`config.mk`:
```
export PLATFORM = asap7
export DESIGN_NAME = intc8
export DESIGN_NICKNAME = d
export VERILOG_FILES = /design/src/rtl/intc8.sv
export SDC_FILE = /design/constraint.sdc
export NUM_CORES = 1
export LEC_CHECK = 0
export ABC_AREA = 1
export BUFFER_PORTS_ARGS = -buffer_cell BUFx2_ASAP7_75t_R
export CORE_MARGIN = 0.5
export CORE_UTILIZATION = 35
export CORNER = BC
export DETAILED_ROUTE_END_ITERATION = 10
export GPL_TIMING_DRIVEN = 0
export SLEW_MARGIN = 0
export SYNTH_ARGS = -nofsm -noshare
export SYNTH_HDL_FRONTEND = slang
export SYNTH_SLANG_ARGS = --single-unit
```
`constraint.sdc`:
```
# times in ps, capacitances in fF
create_clock -name i_clk -period 180 [get_ports i_clk]
set_input_delay 18 -clock i_clk [delete_from_list [all_inputs] [get_ports i_clk]]
set_output_delay 18 -clock i_clk [all_outputs]
set_load 2 [all_outputs]
```
`src/rtl/intc8.sv`:
```
// Eight-source edge-triggered interrupt controller with fixed priority
// (bit 0 highest), a 4-register slave port and an ack/iret handshake to the CPU.
module intc8 #(
  parameter int N_SRC = 8
) (
  input  logic             i_clk,
  input  logic             i_rst,
  input  logic             i_sel,
  input  logic             i_we,
  input  logic             i_re,
  input  logic [1:0]       i_addr,
  input  logic [15:0]      i_wdata,
  output logic [15:0]      o_rdata,
  output logic             o_rdy,
  input  logic [N_SRC-1:0] i_irq,
  output logic             o_int,
  output logic [2:0]       o_vec,
  input  logic             i_int_ack,
  input  logic             i_iret
);

  localparam logic [7:0] SRC_MASK = 8'((9'd1 << N_SRC) - 9'd1);

  typedef enum logic [1:0] {IDLE, REQ, SERVICE} state_t;

  state_t     state;
  logic [7:0] enable, pending, irq_q, irq8, rise, clr, cand;
  logic       gen;
  logic [2:0] winner;
  logic       wr;

  // Widen the request lines so sources at or above N_SRC read as constant 0.
  always_comb begin
    irq8 = '0;
    irq8[N_SRC-1:0] = i_irq;
  end

  assign wr   = i_sel & i_we;
  assign rise = irq8 & ~irq_q;
  assign cand = pending & enable;

  always_comb begin
    clr = '0;
    if (wr && i_addr == 2'd1) clr = i_wdata[7:0];
    if (state == REQ && i_int_ack) clr[o_vec] = 1'b1;
  end

  always_comb begin
    winner = '0;
    for (int i = 7; i >= 0; i--)
      if (cand[i]) winner = 3'(i);
  end

  always_ff @(posedge i_clk or posedge i_rst) begin
    if (i_rst) begin
      irq_q   <= '0;
      pending <= '0;
      enable  <= '0;
      gen     <= 1'b0;
    end else begin
      irq_q   <= irq8;
      // A rise in the same cycle as a clear keeps the bit set.
      pending <= ((pending & ~clr) | rise) & SRC_MASK;
      if (wr && i_addr == 2'd0) enable <= i_wdata[7:0] & SRC_MASK;
      if (wr && i_addr == 2'd2) gen <= i_wdata[0];
    end
  end

  always_ff @(posedge i_clk or posedge i_rst) begin
    if (i_rst) begin
      state <= IDLE;
      o_int <= 1'b0;
      o_vec <= '0;
    end else begin
      case (state)
        IDLE: if (gen && cand != '0) begin
          state <= REQ;
          o_vec <= winner;
          o_int <= 1'b1;
        end
        REQ: if (i_int_ack) begin
          state <= SERVICE;
          o_int <= 1'b0;
        end else if (!gen || !enable[o_vec] || !pending[o_vec]) begin
          // Request withdrawn before the CPU took it; pending is left alone.
          state <= IDLE;
          o_int <= 1'b0;
        end
        SERVICE: if (i_iret) state <= IDLE;
        default: begin
          state <= IDLE;
          o_int <= 1'b0;
        end
      endcase
    end
  end

  always_comb begin
    o_rdata = '0;
    if (i_sel && i_re) begin
      case (i_addr)
        2'd0: o_rdata = {8'b0, enable};
        2'd1: o_rdata = {8'b0, pending};
        2'd2: o_rdata = {15'b0, gen};
        2'd3: o_rdata = {11'b0, state == SERVICE, state == REQ, o_vec};
        default: o_rdata = '0;
      endcase
    end
  end

  assign o_rdy = i_sel;

endmodule

```
==> results of run 1 <==
critical path, stage by stage (launching register included):
cell	delay (ps)
DFFASRHQNx1	56
INVx1	15
AO22x1	21
OA21x2	16
BUFx3	13
per-layer routing:
metal	GRT usage [%]	routed length (µm)	up-vias
M7	0	0	-
M6	0	0	0
M5	1.79	13	0
M4	1.99	41	22
M3	14.2	303	98
M2	18.1	275	1272
M1	-	-	963
power groups by stage:
stage	registers (mW)	clock network [mW]	logic (mW)
final	0.373	0.185	0.730
after detailed placement	0.396	0	0.581
after floorplan	0.385	0	0.500
after global routing	0.378	0.197	0.763
after CTS	0.378	0.190	0.630
after global placement	0.395	0	0.578
sequential cells by signal, indices dropped and copies added, names as in the netlist:
| name | flops |
|---|---|
| o_int | 1 |
| gen | 1 |
| enable | 8 |
| pending | 8 |
| state | 2 |
| o_vec | 3 |
| irq_q | 8 |
worst max path at each step:
stage	start	endpoint	slack, ps
after floorplan	enable[7]$_DFFE_PP0P_	o_vec[0]$_DFFE_PP0P_	8
after global placement	pending[7]$_DFF_PP0_	o_vec[0]$_DFFE_PP0P_	-4
after detailed placement	pending[7]$_DFF_PP0_	o_vec[0]$_DFFE_PP0P_	-5
after CTS	pending[6]$_DFF_PP0_	o_vec[0]$_DFFE_PP0P_	0.02
after global routing	enable[2]$_DFFE_PP0P_	o_rdata[2]	-1
final	enable[2]$_DFFE_PP0P_	o_rdata[2]	4
stage by stage:
| stage | area [µm²] | util [%] | cells | hold slack, ps |
|---|---|---|---|---|
| after floorplan | 32.1 | - | 259 | 8.03 |
| after global placement | 36.7 | 43.1 | 363 | 19.9 |
| after detailed placement | 36.7 | 43.1 | 363 | 19.8 |
| after CTS | 40.2 | 47.1 | 405 | 0.668 |
| after global routing | 42.4 | 49.7 | 431 | 0.256 |
| final | 42.4 | 49.7 | 431 | 2.18 |
timing repair:
item                                    4_1_cts  5_1_grt
setup buffers                                11       22
endpoints found under the setup margin        7       10
resized for setup                             0        2
hold endpoints to repair                     26        3
hold buffers                                 25        3
gates cloned                                  0        1
pin swaps                                     1        5
kinds of logic (layout without fill, tap and decap cells):
family / after synthesis / after routing / synth area share [%]
AOI/OAI and AO/OA: 61 / 61 / 23.8
other: 2 / 39 / 0.287
buffers and inverters: 47 / 151 / 11.6
DFF: 31 / 31 / 38.5
and+or+nand+nor: 81 / 81 / 25.8
layout by cell type (no fill, tap or decap), types with 13 or more instances in the layout:
cell type / n
NAND2x1: 22
AO21x1: 18
NOR2x1: 25
BUFx2: 80
DFFASRHQNx1: 31
BUFx3: 34
AND3x1: 13
INVx1: 19
TIEHIx1: 31
layout make-up:
type,instances,area (µm²)
Fill cell,498,42.9
Buffer,19,2.04
Tie cell,39,1.71
Tap cell,68,1.98
Multi-Input combinational cell,142,15.1
Timing Repair Buffer,98,7.63
Inverter,27,1.36
Clock buffer,7,0.773
Sequential cell,31,11.8
==> metrics.csv, run 1 <==
stage,metric,value,unit
outcome,status,completed,
floorplanning,start_util,35.8,%
sta,rsz0062_at_grt,true,
placed_design,pre_cts_slack,-5.12,ps
pwr,share_seq_of_total_power,29.0,%
synth,yosysTopAreaCellShare,38.5,%
synth,ys_warn_count,1,
sta,finalSetupViolCount,0,
cts,cts-root-buf,BUFx2,
routing,first_pass_iters,3,
synth,synth_common_cells,"31 x DFFASRHQNx1, 25 x NOR2x1, 22 x NAND2x1",
synth,synth.avg_cell_area,0.137,µm²
worst_setup_path,rr_startpoint,enable[6]$_DFFE_PP0P_,
routing,first_iter_violations,25,
synth,async_flop_share,100,%
sta,maxSlewViolCount,0,
sta,fin_crit,176,ps
floorplanning,core_area,85.3,µm²
sta,hold_viol_final,0,
worst_setup_path,cp_max_fo,4,
cts,clock_latency,37,ps
synth,synthCells,222,
run,maxCapViolCount,0,
synth,syn-cell-area,30.5,µm²
synth,ys.flop_type,DFFASRHQNx1,
sta,final.setup.worst_slack,4.37,ps
pwr,switchingPower,527,µW
synth,yosysMostFrequentCell,DFFASRHQNx1,
pwr,power,1.29,mW
synth,yosysTopAreaCell,DFFASRHQNx1,
sta,tightest_slew,191,ps
sta,clock_skew,3.06,ps
floorplanning,io_pins,54,
synth,synthTopCellsByArea,"DFFASRHQNx1 39%, NOR2x1 7.2%, NAND2x1 6.3%",
cts,numCtsBuffers,5,
pwr,combPwrFrac,56.7,%
min_path,worstHoldEndpoint,irq_q[7]$_DFF_PP0_,
worst_setup_path,ff2ff_path_depth,7,
worst_setup_path,critPathArrivalTime,158,ps
grt,grt_pass1_vias,2144,
sta,relSlewSlack,40.3,%
pwr,swShare,41.0,%
synth,yosysUniqueCellTypes,29,
cts,clkTransAtPathRegs,22,ps
worst_setup_path,path_class,reg2out,
routing,drc,0,
grt,grt_overflow,0,
sta,max_freq,5690,MHz
worst_setup_path,reg2reg_slack,6,ps
routing,drtAntennaViolNets,0,
pwr,ir_worst_vdd,6.53,mV
floorplanning,rows,34,
min_path,hold_path_class,in2reg,
sta,setup_tns,0,ps
routing,vias,2355,
min_path,worstHoldStart,i_irq[7],
worst_setup_path,startpoint_type,flop,
pwr,p_clk_share,14.4,%
pwr,power_leakage,22.4,nW
cells_and_area,insertedDiodeCount,0,
cts,cts-htree-levels,2,
cts,tritoncts,done,
pwr,powerDensity,30400,nW/µm²
routing,wirelength,633,µm
placed_design,gp_congestion,0.528,
cells_and_area,synthToLayoutAreaGrowth,38.9,%
min_path,whs_path_depth,3,
synth,ys_seq_area_share,38.5,%
cells_and_area,drive_gt1_share,43.0,%
placed_design,dp_hpwl,454,µm
synth,synth-seq-cells,31,
routing,wl_per_cell,1.47,µm
cells_and_area,nNetsFinal,396,
grt,gr-usage-all-layers,7.37,%
floorplanning,dieWidth,10.3,µm
routing,vias_per_cell,5.46,
worst_setup_path,crit_required,162,ps
worst_setup_path,crit_path_end_kind,output pin,
pwr,p_int,760,µW
floorplanning,dieArea,107,µm²
worst_setup_path,reg2reg_to,o_vec[0]$_DFFE_PP0P_,
cts,cts_sinks,31,
placed_design,io_buffer_count,36,
cts,cts_max_path_buffers,2,
sta,fin_crit_sh,97.6,%
floorplanning,die_height,10.3,µm
grt,grt_pass1_wl,1.00,mm
grt,grt_start_max_net_pins,32,
(Power assumes the default switching activity.)
==> run 2, diff against run 1 <==
- CORE_UTILIZATION: 35 -> 50
- PLACE_DENSITY: unset -> 0.76
==> run 2 against run 1 <==
Compared with the run above:
- worst hold slack worse by 0.47 ps
- via count is 0.68% higher
- maximum frequency hardly changed
- sequential power hardly changed
- largest power group unchanged
- critical path type is now reg2reg
- cell count is 4.2% lower
- sequential share of layout area is 0.36 points higher
==> metrics.csv, run 2 (synthesis results as in run 1) <==
stage,metric,value,unit
outcome,status,completed,
cts,cts-root-buf,BUFx2,
grt,grt_start_max_net_pins,32,
pwr,ir_worst_vdd,7.54,mV
cts,numCtsBuffers,5,
cells_and_area,synthToLayoutAreaGrowth,37.1,%
cts,clock_latency,38,ps
sta,rsz0062_at_grt,false,
grt,grt_overflow,0,
worst_setup_path,critPathArrivalTime,200,ps
floorplanning,rows,28,
floorplanning,dieWidth,8.81,µm
cts,cts_max_path_buffers,2,
routing,vias,2371,
floorplanning,dieArea,77.7,µm²
cts,tritoncts,done,
routing,vias_per_cell,5.74,
placed_design,io_buffer_count,36,
cells_and_area,nNetsFinal,389,
routing,wl_per_cell,1.44,µm
placed_design,placed_area,36.4,µm²
worst_setup_path,crit_path_end_kind,flop,
routing,drc,0,
floorplanning,core_area,58.4,µm²
worst_setup_path,cp_max_fo,7,
routing,first_iter_violations,42,
run,maxCapViolCount,0,
cells_and_area,design_area,41.8,µm²
worst_setup_path,path_class,reg2reg,
grt,grt_pass1_wl,942,µm
pwr,powerDensity,31700,nW/µm²
routing,first_pass_iters,4,
routing,wirelength,596,µm
worst_setup_path,reg2reg_slack,4,ps
pwr,power_leakage,22.4,nW
cells_and_area,fin_util,71.7,%
sta,max_freq,5690,MHz
cells_and_area,insertedDiodeCount,0,
sta,hold_viol_final,0,
cells_and_area,final_common_cell,BUFx2,
floorplanning,start_util,52.3,%
cts,clkTransAtPathRegs,23,ps
worst_setup_path,startpoint_type,flop,
sta,maxSlewViolCount,0,
cts,cts-htree-levels,2,
sta,clock_skew,3.17,ps
worst_setup_path,crit_required,204,ps
sta,relSlewSlack,40.3,%
routing,drtAntennaViolNets,0,
sta,finalSetupViolCount,0,
sta,tightest_slew,191,ps
floorplanning,die_height,8.81,µm
cells_and_area,layout_common_cells,"76 x BUFx2, 31 x DFFASRHQNx1, 31 x TIEHIx1, 30 x BUFx3, 25 x NOR2x1",
placed_design,dp_hpwl,429,µm
grt,grt_pass1_vias,2133,
cells_and_area,drive_gt1_share,42.3,%
cells_and_area,largestRegisters,"enable (8), irq_q (8), pending (8)",
min_path,hold_path_class,in2reg,
grt,gr-usage-all-layers,9.63,%
cts,cts_sinks,31,
sta,fin_crit,176,ps
sta,fin_crit_sh,97.6,%
placed_design,gp_congestion,0.526,
floorplanning,io_pins,54,
[run 2: critical path, cell delays in order (launching register included)]
cell and delay [ps]:
DFFASRHQNx1 56, OAI22x1 26, NOR2x1 15, AOI21x1 19, NAND2x2 17, INVx2 9
OAI21x1 9, OAI21x1 9
[run 2: final timing paths]
| kind | depth (start not counted) | from | to |
|---|---|---|---|
| max in group asynchronous | 2 | i_rst | pending[6]$_DFF_PP0_ |
| min reg2reg | 1 | irq_q[4]$_DFF_PP0_ | pending[4]$_DFF_PP0_ |
| max reg2reg | 7 | pending[6]$_DFF_PP0_ | o_vec[0]$_DFFE_PP0P_ |
| min in group asynchronous | 2 | i_rst | irq_q[0]$_DFF_PP0_ |
| min | 3 | i_irq[2] | irq_q[2]$_DFF_PP0_ |
| max | 7 | pending[6]$_DFF_PP0_ | o_vec[0]$_DFFE_PP0P_ |
[run 2: area by class of cell]
type / instances / area (µm²)
Fill cell: 344 / 16.5
Tie cell: 39 / 1.71
Multi-Input combinational cell: 142 / 15.2
Sequential cell: 31 / 11.8
Clock buffer: 8 / 1.06
Tap cell: 56 / 1.63
Inverter: 27 / 1.36
Buffer: 19 / 2.04
Timing Repair Buffer: 91 / 7.13
[run 2: repair_timing]
item	in CTS	in global routing
endpoints found under the setup margin	7	10
hold buffers	25	1
pin swaps	1	2
cloned	0	0
setup buffers	8	21
hold endpoints to repair	26	1
resized for setup	0	3
[run 2: layer usage]
layer / global-route usage (%) / wire length, µm / up-vias
M1: - / - / 950
M2: 21.3 / 219 / 1256
M3: 19.8 / 305 / 137
M4: 2.88 / 52 / 28
M5: 2.90 / 19 / 0
M6: 0 / 0 / 0
M7: 0 / 0 / -
[run 2: through the flow]
| stage | hold WS (ps) | total power [mW] | setup WS [ps] | cells | TNS (ps) |
|---|---|---|---|---|---|
| floorplan | 8.03 | 0.885 | 8.47 | 259 | 0 |
| global placement | 19.8 | 0.967 | -3.16 | 351 | -3.16 |
| detailed placement | 20.0 | 0.972 | -4.50 | 351 | -4.50 |
| CTS | 0.940 | 1.23 | 0.108 | 391 | 0 |
| global route | 0.355 | 1.37 | 0.0951 | 413 | 0 |
| finish | 1.71 | 1.33 | 4.28 | 413 | 0 |
[run 2: power breakdown]
group / total [mW] / internal (mW) / switching (mW)
combinational: 0.710 / 0.342 / 0.368
clock: 0.241 / 0.149 / 0.0922
sequential: 0.375 / 0.307 / 0.0684
total: 1.33 / 0.798 / 0.529
==> run 3, diff against run 2 <==
- CTS_BUF_LIST: unset -> BUFx8_ASAP7_75t_R
- SKIP_LAST_GASP: unset -> 1
==> run 3 against run 2 <==
Compared with the run above:
- utilization down 2.1 points
- flip-flop and latch count unchanged
- highest routed layer unchanged
- critical endpoint is now o_rdata[0]
- non-clock buffer count shrank 14
- register-to-register slack is essentially flat
- global-route usage grew 0.15 points
==> metrics.csv, run 3 (synthesis results as in run 1) <==
stage,metric,value,unit
cells_and_area,nNetsFinal,375,
routing,first_pass_iters,3,
pwr,power_leakage,21.2,nW
sta,rsz0062_at_grt,true,
pwr,share_seq_of_total_power,30.5,%
sta,hold_viol_final,0,
cts,cts-htree-levels,2,
cts,cts-root-buf,BUFx8,
pwr,p_int,734,µW
cts,cts_resized,0,
sta,clock_skew,1.95,ps
sta,fin_crit,177,ps
worst_setup_path,path_class,reg2out,
grt,grt_pass1_wl,953,µm
placed_design,io_buffer_count,36,
worst_setup_path,ff2ff_path_depth,7,
grt,grt_overflow,0,
sta,tightest_slew,194,ps
sta,setup_tns,0,ps
run,maxCapViolCount,0,
grt,grt_start_max_net_pins,32,
pwr,ir_worst_vdd,6.72,mV
worst_setup_path,cp_slowest_stage_delay,43,ps
worst_setup_path,worst_path_most_repeated_cell,BUFx6f,
sta,finalSetupViolCount,0,
pwr,powerDensity,30800,nW/µm²
worst_setup_path,cp_max_fo,10,
worst_setup_path,crit_required,162,ps
cts,tritoncts,done,
routing,vias_per_cell,5.72,
cells_and_area,fin_util,69.5,%
cells_and_area,insertedDiodeCount,0,
pwr,combPwrFrac,51.3,%
outcome,status,completed,
routing,wirelength,584,µm
grt,gr-usage-all-layers,9.79,%
routing,drtAntennaViolNets,0,
floorplanning,rows,28,
worst_setup_path,startpoint_type,flop,
placed_design,gp_congestion,0.526,
cts,clkTransAtPathRegs,11,ps
pwr,swShare,41.3,%
worst_setup_path,crit_path_end_kind,output pin,
min_path,whs_path_depth,2,
cells_and_area,layout_common_cells,"70 x BUFx2, 31 x DFFASRHQNx1, 31 x TIEHIx1, 25 x NOR2x1, 22 x NAND2x1",
pwr,switchingPower,518,µW
cts,numCtsBuffers,5,
cells_and_area,final_common_cell,BUFx2,
worst_setup_path,critPathArrivalTime,159,ps
cells_and_area,synthToLayoutAreaGrowth,33.0,%
sta,max_freq,5650,MHz
worst_setup_path,cp_cell_sequence,"BUFx6f, BUFx6f, OAI22x1, OA21x2, BUFx2",
cells_and_area,drive_gt1_share,39.4,%
floorplanning,core_area,58.4,µm²
routing,drc,0,
cts,cts_max_path_buffers,2,
sta,relSlewSlack,39.3,%
routing,vias,2284,
floorplanning,dieWidth,8.81,µm
floorplanning,io_pins,54,
grt,grt_pass1_vias,2124,
routing,first_iter_violations,44,
sta,maxSlewViolCount,0,
worst_setup_path,worst_path_max_delay_cell,DFFASRHQNx1,
cts,clock_latency,36,ps
floorplanning,dieArea,77.7,µm²
pwr,p_clk_share,18.2,%
min_path,hold_path_class,in2reg,
cells_and_area,largestRegisters,"enable (8), irq_q (8), pending (8)",
cts,cts_sinks,31,
pwr,power,1.25,mW
floorplanning,start_util,52.3,%
sta,fin_crit_sh,98.4,%
floorplanning,die_height,8.81,µm
placed_design,dp_hpwl,429,µm
routing,wl_per_cell,1.46,µm
[run 3: cell types whose count changed in the layout (fill, tap and decap cells not counted), sizes merged]
cell / before / now
INV: 27 / 30
BUF: 118 / 101
[run 3: power by group through the flow]
stage                     registers (mW)  clock network [mW]  logic [mW]
after global routing               0.387               0.236       0.668
after CTS                          0.385               0.230       0.605
final                              0.383               0.227       0.642
after detailed placement           0.395                   0       0.577
after global placement             0.394                   0       0.573
after floorplan                    0.385                   0       0.500
[run 3: final timing paths]
check / to / startpoint / slack (ps)
worst max-delay path: o_rdata[0] / o_vec[0]$_DFFE_PP0P_ / 3
worst min-delay path: enable[0]$_DFFE_PP0P_ / i_wdata[0] / 0.6
worst max register to register: o_vec[0]$_DFFE_PP0P_ / enable[4]$_DFFE_PP0P_ / 5
worst min register to register: pending[4]$_DFF_PP0_ / irq_q[4]$_DFF_PP0_ / 41
max in group asynchronous: pending[7]$_DFF_PP0_ / i_rst / 120
min in group asynchronous: irq_q[0]$_DFF_PP0_ / i_rst / 33
[run 3: through the flow]
stage	std cells	hold WS (ps)	cell area [µm²]	worst slack [ps]
after floorplan	259	8.03	32.1	8.47
after global placement	351	19.8	36.4	-3.16
after detailed placement	351	20.0	36.4	-4.50
after CTS	388	0.302	39.6	0.327
after global routing	399	0.524	40.6	-1.47
final	399	0.607	40.6	2.93
[run 3: final cells by class]
type / instances / area (µm²)
Buffer: 20 / 2.19
Clock buffer: 5 / 0.875
Clock inverter: 3 / 0.175
Fill cell: 345 / 17.8
Inverter: 27 / 1.34
Multi-Input combinational cell: 142 / 15.1
Sequential cell: 31 / 11.8
Tap cell: 56 / 1.63
Tie cell: 39 / 1.71
Timing Repair Buffer: 76 / 5.77
[run 3: critical path: cells and delay by family, from the launching register on]
kind            cells  cell delay [ps]
flops               1               43
buf+inv             3               50
compound gates      2               29
[run 3: routing by layer]
layer	up-vias	share of wire, %	routed length [µm]	global-route usage, %
M7	-	0	0	0
M6	0	0	0	0
M5	0	3.1	18	2.95
M4	32	8.2	48	2.88
M3	122	51	296	20.0
M2	1208	38	220	21.9
M1	922	-	-	-
[run 3: what timing repair did]
item | CTS | global route
pin swaps | 0 | 1
setup buffers | 5 | 11
cloned | 0 | 0
hold buffers | 24 | 0
endpoints found under the setup margin | 3 | 2
hold endpoints to repair | 24 | 0
